--- src/rtl/rom_reader_pkg.sv ---
// rom_reader_pkg: shared types and constants for the ROM burst reader slice.
//   state_t      - burst controller states
//   *_DEF        - default widths used by the top level
//   ROM_LATENCY  - cycles from rom_cs to valid rom_dout
//   BUF_DEPTH    - entries in the output buffer (also the issue credit limit)
package rom_reader_pkg;

  localparam int unsigned ADDR_W_DEF  = 8;
  localparam int unsigned DATA_W_DEF  = 8;
  localparam int unsigned LEN_W_DEF   = 9;
  localparam int unsigned ROM_LATENCY = 1;
  localparam int unsigned BUF_DEPTH   = 2;

  typedef enum logic [1:0] {
    IDLE,
    READ,
    DRAIN
  } state_t;

endpackage

--- src/rtl/rom_reader_fifo2.sv ---
// rom_reader_fifo2: two-entry FIFO with simultaneous push/pop.
//   clk, rst   - clock, asynchronous active-high reset (flushes contents)
//   push       - write push_data at the tail
//   push_data  - byte to store
//   pop        - drop the head entry
//   head       - current head entry (0 after reset)
//   count      - number of stored entries (0..2)
module rom_reader_fifo2
  import rom_reader_pkg::*;
#(
  parameter int unsigned DATA_W = DATA_W_DEF
) (
  input  logic              clk,
  input  logic              rst,
  input  logic              push,
  input  logic [DATA_W-1:0] push_data,
  input  logic              pop,
  output logic [DATA_W-1:0] head,
  output logic [1:0]        count
);

  logic [DATA_W-1:0] mem [BUF_DEPTH];
  logic              wr_ptr;
  logic              rd_ptr;
  logic [1:0]        cnt;
  logic              pop_ok;
  logic              push_ok;

  // Guard against misuse: pops on empty and pushes on a full buffer without a
  // matching pop are dropped.
  assign pop_ok  = pop & (cnt != 2'd0);
  assign push_ok = push & ((cnt != 2'd2) | pop_ok);

  always_ff @(posedge clk or posedge rst) begin
    if (rst) begin
      for (int unsigned i = 0; i < BUF_DEPTH; i++) begin
        mem[i] <= '0;
      end
      wr_ptr <= 1'b0;
      rd_ptr <= 1'b0;
      cnt    <= '0;
    end else begin
      if (push_ok) begin
        mem[wr_ptr] <= push_data;
        wr_ptr      <= ~wr_ptr;
      end
      if (pop_ok) begin
        rd_ptr <= ~rd_ptr;
      end
      case ({push_ok, pop_ok})
        2'b10:   cnt <= cnt + 2'd1;
        2'b01:   cnt <= cnt - 2'd1;
        default: cnt <= cnt;
      endcase
    end
  end

  assign head  = mem[rd_ptr];
  assign count = cnt;

endmodule

--- src/rtl/rom_burst_reader.sv ---
// rom_burst_reader: burst read front end for a synchronous 1-cycle-latency ROM.
//   clk, rst        - clock, asynchronous active-high reset
//   start           - command strobe, sampled only while busy=0
//   start_addr      - first ROM address of the burst
//   length          - bytes to deliver (0 gives an immediate done)
//   busy            - burst in progress
//   done            - one-cycle completion pulse
//   rom_cs/rom_addr - ROM macro read strobe and address
//   rom_dout        - ROM read data, valid the cycle after rom_cs
//   out_valid/out_ready/out_data - byte output stream
module rom_burst_reader
  import rom_reader_pkg::*;
#(
  parameter int unsigned ADDR_W = ADDR_W_DEF,
  parameter int unsigned DATA_W = DATA_W_DEF,
  parameter int unsigned LEN_W  = LEN_W_DEF
) (
  input  logic              clk,
  input  logic              rst,
  input  logic              start,
  input  logic [ADDR_W-1:0] start_addr,
  input  logic [LEN_W-1:0]  length,
  output logic              busy,
  output logic              done,
  output logic              rom_cs,
  output logic [ADDR_W-1:0] rom_addr,
  input  logic [DATA_W-1:0] rom_dout,
  output logic              out_valid,
  input  logic              out_ready,
  output logic [DATA_W-1:0] out_data
);

  localparam logic [2:0] CREDIT = 3'(BUF_DEPTH);

  state_t            state;
  state_t            state_nxt;
  logic [ADDR_W-1:0] addr_cnt;
  logic [ADDR_W-1:0] last_addr;
  logic [LEN_W-1:0]  issue_rem;
  logic [LEN_W-1:0]  deliver_rem;
  logic              in_flight;
  logic              done_q;
  logic [1:0]        fifo_count;
  logic [DATA_W-1:0] fifo_head;
  logic              pop;
  logic              issue;
  logic              accept;
  logic              accept_zero;
  logic              last_pop;
  logic [2:0]        committed;

  assign out_valid = (fifo_count != 2'd0);
  assign pop       = out_valid & out_ready;

  // Slots already spoken for at the end of this cycle. A pop in this cycle
  // frees its slot in time for a read issued now, which is what allows one
  // byte per cycle with only two entries.
  assign committed = {1'b0, fifo_count} + {2'b00, in_flight} - {2'b00, pop};

  always_ff @(posedge clk or posedge rst) begin
    if (rst) begin
      state <= IDLE;
    end else begin
      state <= state_nxt;
    end
  end

  always_comb begin
    state_nxt   = state;
    issue       = 1'b0;
    accept      = 1'b0;
    accept_zero = 1'b0;
    last_pop    = 1'b0;
    case (state)
      IDLE: begin
        if (start) begin
          accept = 1'b1;
          if (length == '0) begin
            accept_zero = 1'b1;
          end else begin
            state_nxt = READ;
          end
        end
      end
      READ: begin
        if (committed < CREDIT) begin
          issue = 1'b1;
          if (issue_rem == LEN_W'(1)) begin
            state_nxt = DRAIN;
          end
        end
      end
      DRAIN: begin
        if (pop && (deliver_rem == LEN_W'(1))) begin
          last_pop  = 1'b1;
          state_nxt = IDLE;
        end
      end
      default: state_nxt = IDLE;
    endcase
  end

  always_ff @(posedge clk or posedge rst) begin
    if (rst) begin
      addr_cnt    <= '0;
      last_addr   <= '0;
      issue_rem   <= '0;
      deliver_rem <= '0;
      in_flight   <= 1'b0;
      done_q      <= 1'b0;
    end else begin
      if (accept) begin
        addr_cnt    <= start_addr;
        issue_rem   <= length;
        deliver_rem <= length;
      end else begin
        if (issue) begin
          addr_cnt  <= addr_cnt + ADDR_W'(1);
          issue_rem <= issue_rem - LEN_W'(1);
          last_addr <= addr_cnt;
        end
        if (pop) begin
          deliver_rem <= deliver_rem - LEN_W'(1);
        end
      end
      in_flight <= issue;
      done_q    <= accept_zero | last_pop;
    end
  end

  // The ROM data for a read issued last cycle is on rom_dout now and is
  // captured at this clock edge.
  rom_reader_fifo2 #(
    .DATA_W(DATA_W)
  ) u_fifo (
    .clk      (clk),
    .rst      (rst),
    .push     (in_flight),
    .push_data(rom_dout),
    .pop      (pop),
    .head     (fifo_head),
    .count    (fifo_count)
  );

  assign busy     = (state != IDLE);
  assign done     = done_q;
  assign rom_cs   = issue;
  assign rom_addr = issue ? addr_cnt : last_addr;
  assign out_data = fifo_head;

endmodule

--- config.mk ---
export PLATFORM = asap7
export DESIGN_NAME = rom_burst_reader
export DESIGN_NICKNAME = d
export VERILOG_FILES = /design/src/rtl/rom_reader_pkg.sv /design/src/rtl/rom_reader_fifo2.sv /design/src/rtl/rom_burst_reader.sv
export SDC_FILE = /design/constraint.sdc
export NUM_CORES = 1
export LEC_CHECK = 0
export BUFFER_PORTS_ARGS = -buffer_cell BUFx2_ASAP7_75t_R
export CAP_MARGIN = 20
export CORE_ASPECT_RATIO = 2
export CORE_MARGIN = 1
export CORE_UTILIZATION = 45
export CORNER = TC
export CTS_BUF_LIST = BUFx4_ASAP7_75t_R BUFx8_ASAP7_75t_R
export DETAILED_ROUTE_END_ITERATION = 12
export MAX_ROUTING_LAYER = M5
export PLACE_DENSITY = 0.7
export SETUP_SLACK_MARGIN = 40.0
export SLEW_MARGIN = 0
export SYNTH_ARGS = -nofsm -noshare
export SYNTH_HDL_FRONTEND = slang
export SYNTH_SLANG_ARGS = --single-unit
--- constraint.sdc ---
# times in ps, capacitances in fF
create_clock -name clk -period 670 [get_ports clk]
set_input_delay 33.5 -clock clk [delete_from_list [all_inputs] [get_ports clk]]
set_output_delay 33.5 -clock clk [all_outputs]
set_load 1 [all_outputs]
==> results of run 1 <==
==> state kept, by name (all words and copies together), names as in the netlist <==
signal,count
state,2
u_fifo.rd_ptr,1
in_flight,1
u_fifo.count,2
done,1
addr_cnt,8
last_addr,8
issue_rem,9
deliver_rem,9
u_fifo.wr_ptr,1
u_fifo.mem,16
==> layer usage <==
metal  vias to the layer above  GRT usage
M1                        1352          -
M2                        1917      0.161
M3                         172      0.148
M4                          43     0.0204
M5                           0     0.0306
M6                           0          -
M7                           -          -
==> cell type report <==
class                   count  share of cell area
tie cells                  58              0.0423
flip-flops and latches     58               0.367
multi-input cells         233               0.412
clock buffers              12              0.0241
inverters                  31              0.0233
clock inverters             2             0.00243
well taps                 110              0.0535
repair buffers             62              0.0754
==> where the power goes <==
group	switching, mW	internal, mW
sequential	0.0628	0.177
combinational	0.156	0.178
clock	0.0358	0.0401
==> final timing paths <==
check / slack [ps] / depth (start not counted) / endpoint / start
min: 4 / 2 / addr_cnt[0] / start_addr[0]
max reg2reg: 262 / 5 / addr_cnt[1] / in_flight
max in group asynchronous: 589 / 2 / deliver_rem[3] / rst
min in group asynchronous: 24 / 2 / done / rst
max: 195 / 5 / rom_cs / in_flight
min reg2reg: 60 / 1 / last_addr[0] / last_addr[0]
==> worst max-delay path: stages, from the launching register on <==
cell and delay [ps]:
DFFASRHQNx1 92, AO21x1 40, AO21x2 51, NAND2x1 110, INVx2 47, BUFx2 34
==> cell usage after synthesis <==
master        n
NOR2x1       16
OR5x1         1
NAND2x1      30
OA211x2      14
AO211x2       3
AO221x1       9
BUFx6f        4
INVx2         2
AOI21x1      20
AO32x1        2
OA21x2       26
AND2x2       25
OR4x1         5
BUFx3         5
AO31x2        1
TIEHIx1       1
DFFASRHQNx1  58
AND3x1       20
BUFx2        14
AO21x1       16
BUFx4f        1
AND4x1       11
AND5x1        2
OR3x1        11
XNOR2x1       1
AO222x2       1
NOR3x1        2
AO21x2        1
NAND3x1       3
INVx1        29
XNOR2x2      12
NAND2x2       1
==> cells in the final DEF (no fill, tap or decap), drive strengths merged <==
cell type | Yosys | routed
AND2 | 25 | 25
AND3 | 20 | 20
AND4 | 11 | 11
AND5 | 2 | 2
AO21 | 17 | 17
AO211 | 3 | 3
AO221 | 9 | 9
AO222 | 1 | 1
AO31 | 1 | 1
AO32 | 2 | 2
AOI21 | 20 | 20
BUF | 24 | 74
DFFASRHQN | 58 | 58
INV | 31 | 33
NAND2 | 31 | 31
NAND3 | 3 | 3
NOR2 | 16 | 16
NOR3 | 2 | 2
OA21 | 26 | 26
OA211 | 14 | 14
OR3 | 11 | 11
OR4 | 5 | 5
OR5 | 1 | 1
TIEHI | 1 | 58
XNOR2 | 13 | 13
==> cells by family after synthesis <==
kind of cell,share of synthesized area
other cells,0.000870
buf+inv,0.0704
compound gates,0.214
xor+xnor,0.0417
simple gates,0.236
flops,0.437
==> flow_metrics.py, run 1 <==
metrics = {
    "sta": {
        "worst_slew_pin_slew_ps": 254,
        "setup_tns_ps": 0,
        "clock.fmax_mhz": 2100,
        "period_share": 0.710,
        "hold_ws_ps": 4.01,
        "slew_violations": 0,
        "rsz0062_at_grt": "false",
        "layout_min_cycle_time_ps": 475,
        "finalSetupViolCount": 0,
        "layout_setup_ws_ps": 195,
        "skew_ps": 4.12,
        "slew_headroom": 0.205,
        "hold_viol": 0,
    },
    "floorplan": {
        "initial_core_util": 0.458,
        "die_area_sq_um": 161,
        "num_rows": 55,
        "fp.dieW_microns": 9.48,
        "num_io_pins": 49,
        "dieHeight_microns": 17.0,
        "core_sq_um": 110,
    },
    "global_route": {
        "grt_overflow": 0,
        "grt_max_degree": 59,
        "grt_pass1_wl_mm": 1.50,
        "grt_pass1_vias": 3308,
        "track_usage": 0.0959,
    },
    "finish": {
        "area.growth.synth_to_final_pct": 19.2,
        "multi_input_area_sq_um": 24.7,
        "n_antenna_cell": 0,
        "fin_cells": 566,
        "fill_cells": 623,
        "final_util": 0.546,
        "final_area_sq_um": 60.0,
        "drive_gt1_frac": 0.357,
        "layout.nets": 482,
        "seq_area_sq_um": 22.0,
    },
    "route": {
        "wl_m4_microns": 67,
        "wl_m2_microns": 346,
        "top_layer": "M5",
        "dr.pass1.iters": 4,
        "ant_nets": 0,
        "drc": 0,
        "wl_m3_microns": 454,
        "wirelength_microns": 908,
        "routedWlPerCell_microns": 1.60,
        "viasPerCell": 6.16,
        "detail_route.iter0.violations": 60,
        "via_count": 3484,
    },
    "clock_tree": {
        "htree_levels": 3,
        "cts.sinks": 58,
        "cts_root_buf": "BUFx4",
        "cts_setup_buffers": 0,
        "cts-buffers-inserted": 9,
        "cts_tree": "done",
        "ctsHoldBuffers": 12,
        "cts_resized": 0,
        "clk_latency_ps": 61,
        "clk_pin_slew_worst_paths_ps": 20,
        "clockBufferDepth": 2,
    },
    "pwr": {
        "power_mw": 0.650,
        "vdd_drop_max_uv": 2250,
        "power_density_nw_per_um2": 10800,
        "power.leakage_nw": 37.9,
    },
    "critical_path": {
        "crit_type": "reg -> out",
        "arrival_ps": 442,
        "worstPathMaxFanout": 22,
        "crit_path_end_kind": "output port",
        "worst_setup_path_start_kind": "flip-flop",
        "worstPathRequired_ps": 637,
    },
    "placement": {
        "placedCellCount": 538,
        "post-place-ws_ps": 262,
        "dp_hpwl_microns": 637,
        "port_buffers": 48,
        "gp_congestion": 0.532,
        "detailed_place.area_sq_um": 57.4,
    },
    "yosys": {
        "syn_area_per_cell_sq_um": 0.145,
        "seq_area_frac_synth": 0.437,
        "syn_inst": 347,
        "yosys_warnings": 1,
        "yosysTopAreaCell": "DFFASRHQNx1",
        "synth_seq_cells": 58,
        "synth_cell_types": 32,
        "synth_top_cell_area_share": 0.437,
        "synth_area_leaders": "DFFASRHQNx1, OA21x2, NAND2x1",
        "netlist_area_sq_um": 50.3,
    },
    "outcome": {
        "status": "finished, final reports clean",
    },
    "flow_run": {
        "maxCapViolations": 0,
    },
    "min_path": {
        "hp-class": "in -> reg",
    },
}
No activity file was read; power rests on OpenSTA's default activity.
==> inputs of run 2 (changes only) <==
==> constraint.sdc (replaced) <==
# times in ps, capacitances in fF
create_clock -name clk -period 470 [get_ports clk]
set_input_delay 23.5 -clock clk [delete_from_list [all_inputs] [get_ports clk]]
set_output_delay 23.5 -clock clk [all_outputs]
set_load 1 [all_outputs]
==> flow_metrics.py, run 2 (synthesized netlist as in run 1, its figures left out) <==
metrics = {
    "min_path": {
        "hp-class": "in -> reg",
        "min_from": "length[6]",
        "min_path_cells": 3,
        "min_to": "deliver_rem[6]",
    },
    "placement": {
        "gp_congestion": 0.550,
        "port_buffers": 48,
        "dp_hpwl_microns": 635,
    },
    "outcome": {
        "status": "finished, final reports clean",
    },
    "finish": {
        "drive_gt1_frac": 0.378,
        "final_cell_mix": "BUFx2, DFFASRHQNx1, TIEHIx1, NAND2x1, INVx1",
        "mostFrequentLayoutCell": "BUFx2",
        "fill_cells": 613,
        "area.growth.synth_to_final_pct": 20.8,
        "n_antenna_cell": 0,
        "reg_top3": "u_fifo.mem (16), deliver_rem (9), issue_rem (9)",
        "largest_register_ffs": 16,
        "layout.nets": 496,
        "top_register": "u_fifo.mem",
    },
    "pwr": {
        "power_density_nw_per_um2": 15100,
        "vdd_drop_max_uv": 3280,
        "power_mw": 0.916,
        "power.leakage_nw": 38.5,
    },
    "floorplan": {
        "initial_core_util": 0.458,
        "num_io_pins": 49,
        "fp.dieW_microns": 9.48,
        "num_rows": 55,
        "core_sq_um": 110,
        "dieHeight_microns": 17.0,
        "die_area_sq_um": 161,
    },
    "route": {
        "via_count": 3528,
        "ant_nets": 0,
        "wirelength_microns": 926,
        "dr.pass1.iters": 4,
        "detail_route.iter0.violations": 107,
        "viasPerCell": 6.07,
        "routedWlPerCell_microns": 1.59,
        "drc": 0,
    },
    "critical_path": {
        "worst-r2r-setup-slack_ps": 144,
        "crit_path_end_kind": "output port",
        "r2r_end": "addr_cnt[3]",
        "rr_worst_depth": 5,
        "worst_setup_path_start_kind": "flip-flop",
        "worstPathRequired_ps": 447,
        "crit_type": "reg -> out",
        "arrival_ps": 375,
        "worstPathMaxFanout": 22,
        "r2r_start": "in_flight",
    },
    "sta": {
        "worst_slew_pin_slew_ps": 252,
        "finalSetupViolCount": 0,
        "slew_headroom": 0.213,
        "period_share": 0.849,
        "hold_viol": 0,
        "skew_ps": 3.63,
        "hold_ws_ps": 1.55,
        "rsz0062_at_grt": "false",
        "slew_violations": 0,
        "clock.fmax_mhz": 2510,
        "layout_min_cycle_time_ps": 399,
        "setup_tns_ps": 0,
    },
    "clock_tree": {
        "clk_latency_ps": 62,
        "htree_levels": 3,
        "cts_setup_buffers": 0,
        "cts_root_buf": "BUFx4",
        "cts_tree": "done",
        "cts.sinks": 58,
        "clk_pin_slew_worst_paths_ps": 20,
        "clockBufferDepth": 2,
        "cts-buffers-inserted": 9,
    },
    "global_route": {
        "grt_overflow": 0,
        "grt_pass1_wl_mm": 1.51,
        "grt_pass1_vias": 3331,
        "grt_max_degree": 59,
        "track_usage": 0.0961,
    },
    "flow_run": {
        "maxCapViolations": 0,
    },
}
-- run 2: routing by layer --
metal  up-vias  wire length [microns]  global-route usage
M7           -                      0                   -
M2        1936                    341               0.163
M4          39                     73              0.0204
M1        1380                      -                   -
M5           0                     39              0.0304
M3         173                    472               0.148
M6           0                      0                   -
-- run 2: worst max-delay path, stage by stage (launching register included) --
cell	delay [ps]
DFFASRHQNx1	91
AO21x1	40
AO21x2	53
NAND2x1	35
BUFx3	45
AOI21x1	16
BUFx2	23
-- run 2: stage by stage --
| step | instances | instance area [sq um] | util | setup slack, ps |
|---|---|---|---|---|
| after global placement | 539 | 57.4 | 0.523 | 148 |
| final | 581 | 60.7 | 0.553 | 71.0 |
| after detailed placement | 539 | 57.4 | 0.523 | 145 |
| after global routing | 581 | 60.7 | 0.553 | 55.3 |
| after CTS | 572 | 60.1 | 0.547 | 75.1 |
| after floorplan | 404 | 52.8 | - | 216 |
-- run 2: layout make-up --
| type | count | area (sq um) | area share |
|---|---|---|---|
| clock inverters | 6 | 0.408 | 0.00672 |
| well taps | 110 | 3.21 | 0.0528 |
| tie cells | 58 | 2.54 | 0.0418 |
| inverters | 31 | 1.40 | 0.0230 |
| flip-flops and latches | 58 | 22.0 | 0.362 |
| repair buffers | 76 | 5.55 | 0.0915 |
| multi-input cells | 233 | 24.7 | 0.407 |
| clock buffers | 9 | 0.919 | 0.0151 |
-- run 2: how the worst max path moves through the flow --
stage                               start  slack (ps)          end
after global routing            in_flight          55  rom_addr[2]
final                           in_flight          71  rom_addr[2]
after floorplan           u_fifo.count[1]         216  rom_addr[0]
after detailed placement        in_flight         145  rom_addr[2]
after CTS                       in_flight          75  rom_addr[2]
after global placement          in_flight         148  rom_addr[3]
-- run 2: timing repair --
action / 4_1_cts / 5_1_grt
hold endpoints to repair: 25 / 12
endpoints found under the setup margin: 0 / 0
hold buffers: 18 / 9
resized for setup: 0 / 0
-- run 2: power by group --
| group | leakage, nW | internal [mW] | switching, mW |
|---|---|---|---|
| sequential | 10.3 | 0.253 | 0.0890 |
| clock | 1.48 | 0.0385 | 0.0552 |
| combinational | 26.7 | 0.257 | 0.223 |
| total | 38.5 | 0.549 | 0.367 |
==> inputs of run 3 (changes only) <==
==> constraint.sdc (replaced) <==
# times in ps, capacitances in fF
create_clock -name clk -period 380 [get_ports clk]
set_input_delay 19 -clock clk [delete_from_list [all_inputs] [get_ports clk]]
set_output_delay 19 -clock clk [all_outputs]
set_load 1 [all_outputs]
==> flow_metrics.py, run 3 (synthesized netlist as in run 1, its figures left out) <==
metrics = {
    "outcome": {
        "status": "finished, final reports clean",
    },
    "pwr": {
        "pwr-share-comb": 0.530,
        "seq_power_share": 0.350,
        "p_clk_frac": 0.120,
        "p_int_mw": 0.730,
        "power.leakage_nw": 41.7,
        "vdd_drop_max_uv": 3470,
        "power_density_nw_per_um2": 18800,
        "swShare": 0.384,
        "p_sw_mw": 0.454,
    },
    "critical_path": {
        "worstPathRequired_ps": 361,
        "arrival_ps": 299,
        "worstPathMaxFanout": 21,
        "crit_path_end_kind": "output port",
        "crit_type": "reg -> out",
        "worst_setup_path_start_kind": "flip-flop",
    },
    "clock_tree": {
        "htree_levels": 3,
        "cts_root_buf": "BUFx4",
        "clockBufferDepth": 2,
        "clk_latency_ps": 61,
        "cts.sinks": 58,
        "clk_pin_slew_worst_paths_ps": 19,
        "cts_tree": "done",
        "cts-buffers-inserted": 9,
    },
    "finish": {
        "area.growth.synth_to_final_pct": 25.2,
        "largest_register_ffs": 16,
        "drive_gt1_frac": 0.406,
        "n_antenna_cell": 0,
        "final_cell_mix": "BUFx2, DFFASRHQNx1, TIEHIx1, NAND2x1, INVx1",
        "layout.nets": 517,
        "top_register": "u_fifo.mem",
        "final_area_sq_um": 63.0,
        "reg_top3": "u_fifo.mem (16), deliver_rem (9), issue_rem (9)",
        "mostFrequentLayoutCell": "BUFx2",
    },
    "global_route": {
        "grt_max_degree": 59,
        "grt_pass1_vias": 3442,
        "track_usage": 0.0997,
        "grt_pass1_wl_mm": 1.56,
        "grt_overflow": 0,
    },
    "sta": {
        "hold_viol": 0,
        "rsz0062_at_grt": "false",
        "worst_slew_pin_slew_ps": 251,
        "setup_tns_ps": 0,
        "period_share": 0.837,
        "slew_violations": 0,
        "layout_min_cycle_time_ps": 318,
        "finalSetupViolCount": 0,
        "clock.fmax_mhz": 3140,
        "skew_ps": 4.16,
        "slew_headroom": 0.216,
    },
    "floorplan": {
        "die_area_sq_um": 161,
        "dieHeight_microns": 17.0,
        "num_rows": 55,
        "fp.dieW_microns": 9.48,
        "initial_core_util": 0.458,
        "core_sq_um": 110,
        "num_io_pins": 49,
    },
    "route": {
        "via_count": 3701,
        "ant_nets": 0,
        "detail_route.iter0.violations": 81,
        "wirelength_microns": 955,
        "dr.pass1.iters": 4,
        "routedWlPerCell_microns": 1.58,
        "viasPerCell": 6.14,
        "drc": 0,
    },
    "flow_run": {
        "maxCapViolations": 0,
    },
    "placement": {
        "port_buffers": 48,
        "detailed_place.area_sq_um": 57.6,
        "gp_congestion": 0.540,
        "dp_hpwl_microns": 642,
    },
    "min_path": {
        "hp-class": "in -> reg",
    },
}
[run 3: cell types whose count changed in the layout (fill, tap and decap cells not counted), sizes merged]
cell | previous run | this run
BUF | 85 | 111
INV | 37 | 33
[run 3: metrics by stage]
stage          utilization  setup WS, ps  hold WS, ps  total power [mW]  cells
2_1_floorplan            -           131         29.7             0.949    404
3_3_place_gp         0.524          94.2         48.0              1.02    541
3_5_place_dp         0.524          91.4         48.2              1.02    541
4_1_cts              0.566          42.3        0.192              1.18    594
5_1_grt              0.573          45.0        0.136              1.23    603
6_report             0.573          61.8         2.26              1.18    603
[run 3: critical path: stages (launching register included)]
cell and delay, ps:
DFFASRHQNx1 72, AO21x1 34, AO21x2 28, BUFx3 35, AND3x1 32, AOI21x1 14, BUFx2 21
[run 3: path summary, 6_finish.rpt]
path                       cells after the start          start  slack, ps            end
max in group asynchronous                      2            rst        315  u_fifo.mem[5]
min in group asynchronous                      2            rst         19   issue_rem[1]
min                                            3  start_addr[4]          2    addr_cnt[4]
max                                            6      in_flight         62    rom_addr[4]
min reg2reg                                    1   last_addr[6]         60   last_addr[6]
max reg2reg                                    5       state[1]         81    addr_cnt[1]
[run 3: cell type report]
| cell class | count | area [sq um] |
|---|---|---|
| inverter | 31 | 1.40 |
| sequential | 58 | 22.0 |
| clock inverter | 2 | 0.117 |
| timing repair buffer | 97 | 7.30 |
| clock buffer | 14 | 1.65 |
| multi-input combinational | 233 | 24.8 |
| tap | 110 | 3.21 |
| fill | 646 | 46.9 |
| tie | 58 | 2.54 |
[run 3: what timing repair did]
item | in CTS | in global routing
setup buffers | 4 | 7
hold buffers | 33 | 2
endpoints found under the hold margin | 36 | 2
setup endpoints to repair | 8 | 8
resized for setup | 1 | 1
[run 3: layer usage]
layer | vias to the layer above | track usage | routed length (microns)
M4 | 43 | 0.0222 | 63
M1 | 1423 | - | -
M7 | - | - | 0
M3 | 143 | 0.158 | 492
M6 | 0 | - | 0
M2 | 2092 | 0.163 | 359
M5 | 0 | 0.0301 | 39
[run 3: power groups by stage]
stage / sequential, mW / combinational (mW) / clock (mW)
floorplan: 0.387 / 0.561 / 0
global placement: 0.428 / 0.589 / 0
detailed placement: 0.428 / 0.593 / 0
CTS: 0.417 / 0.615 / 0.144
global route: 0.422 / 0.661 / 0.149
finish: 0.414 / 0.628 / 0.142
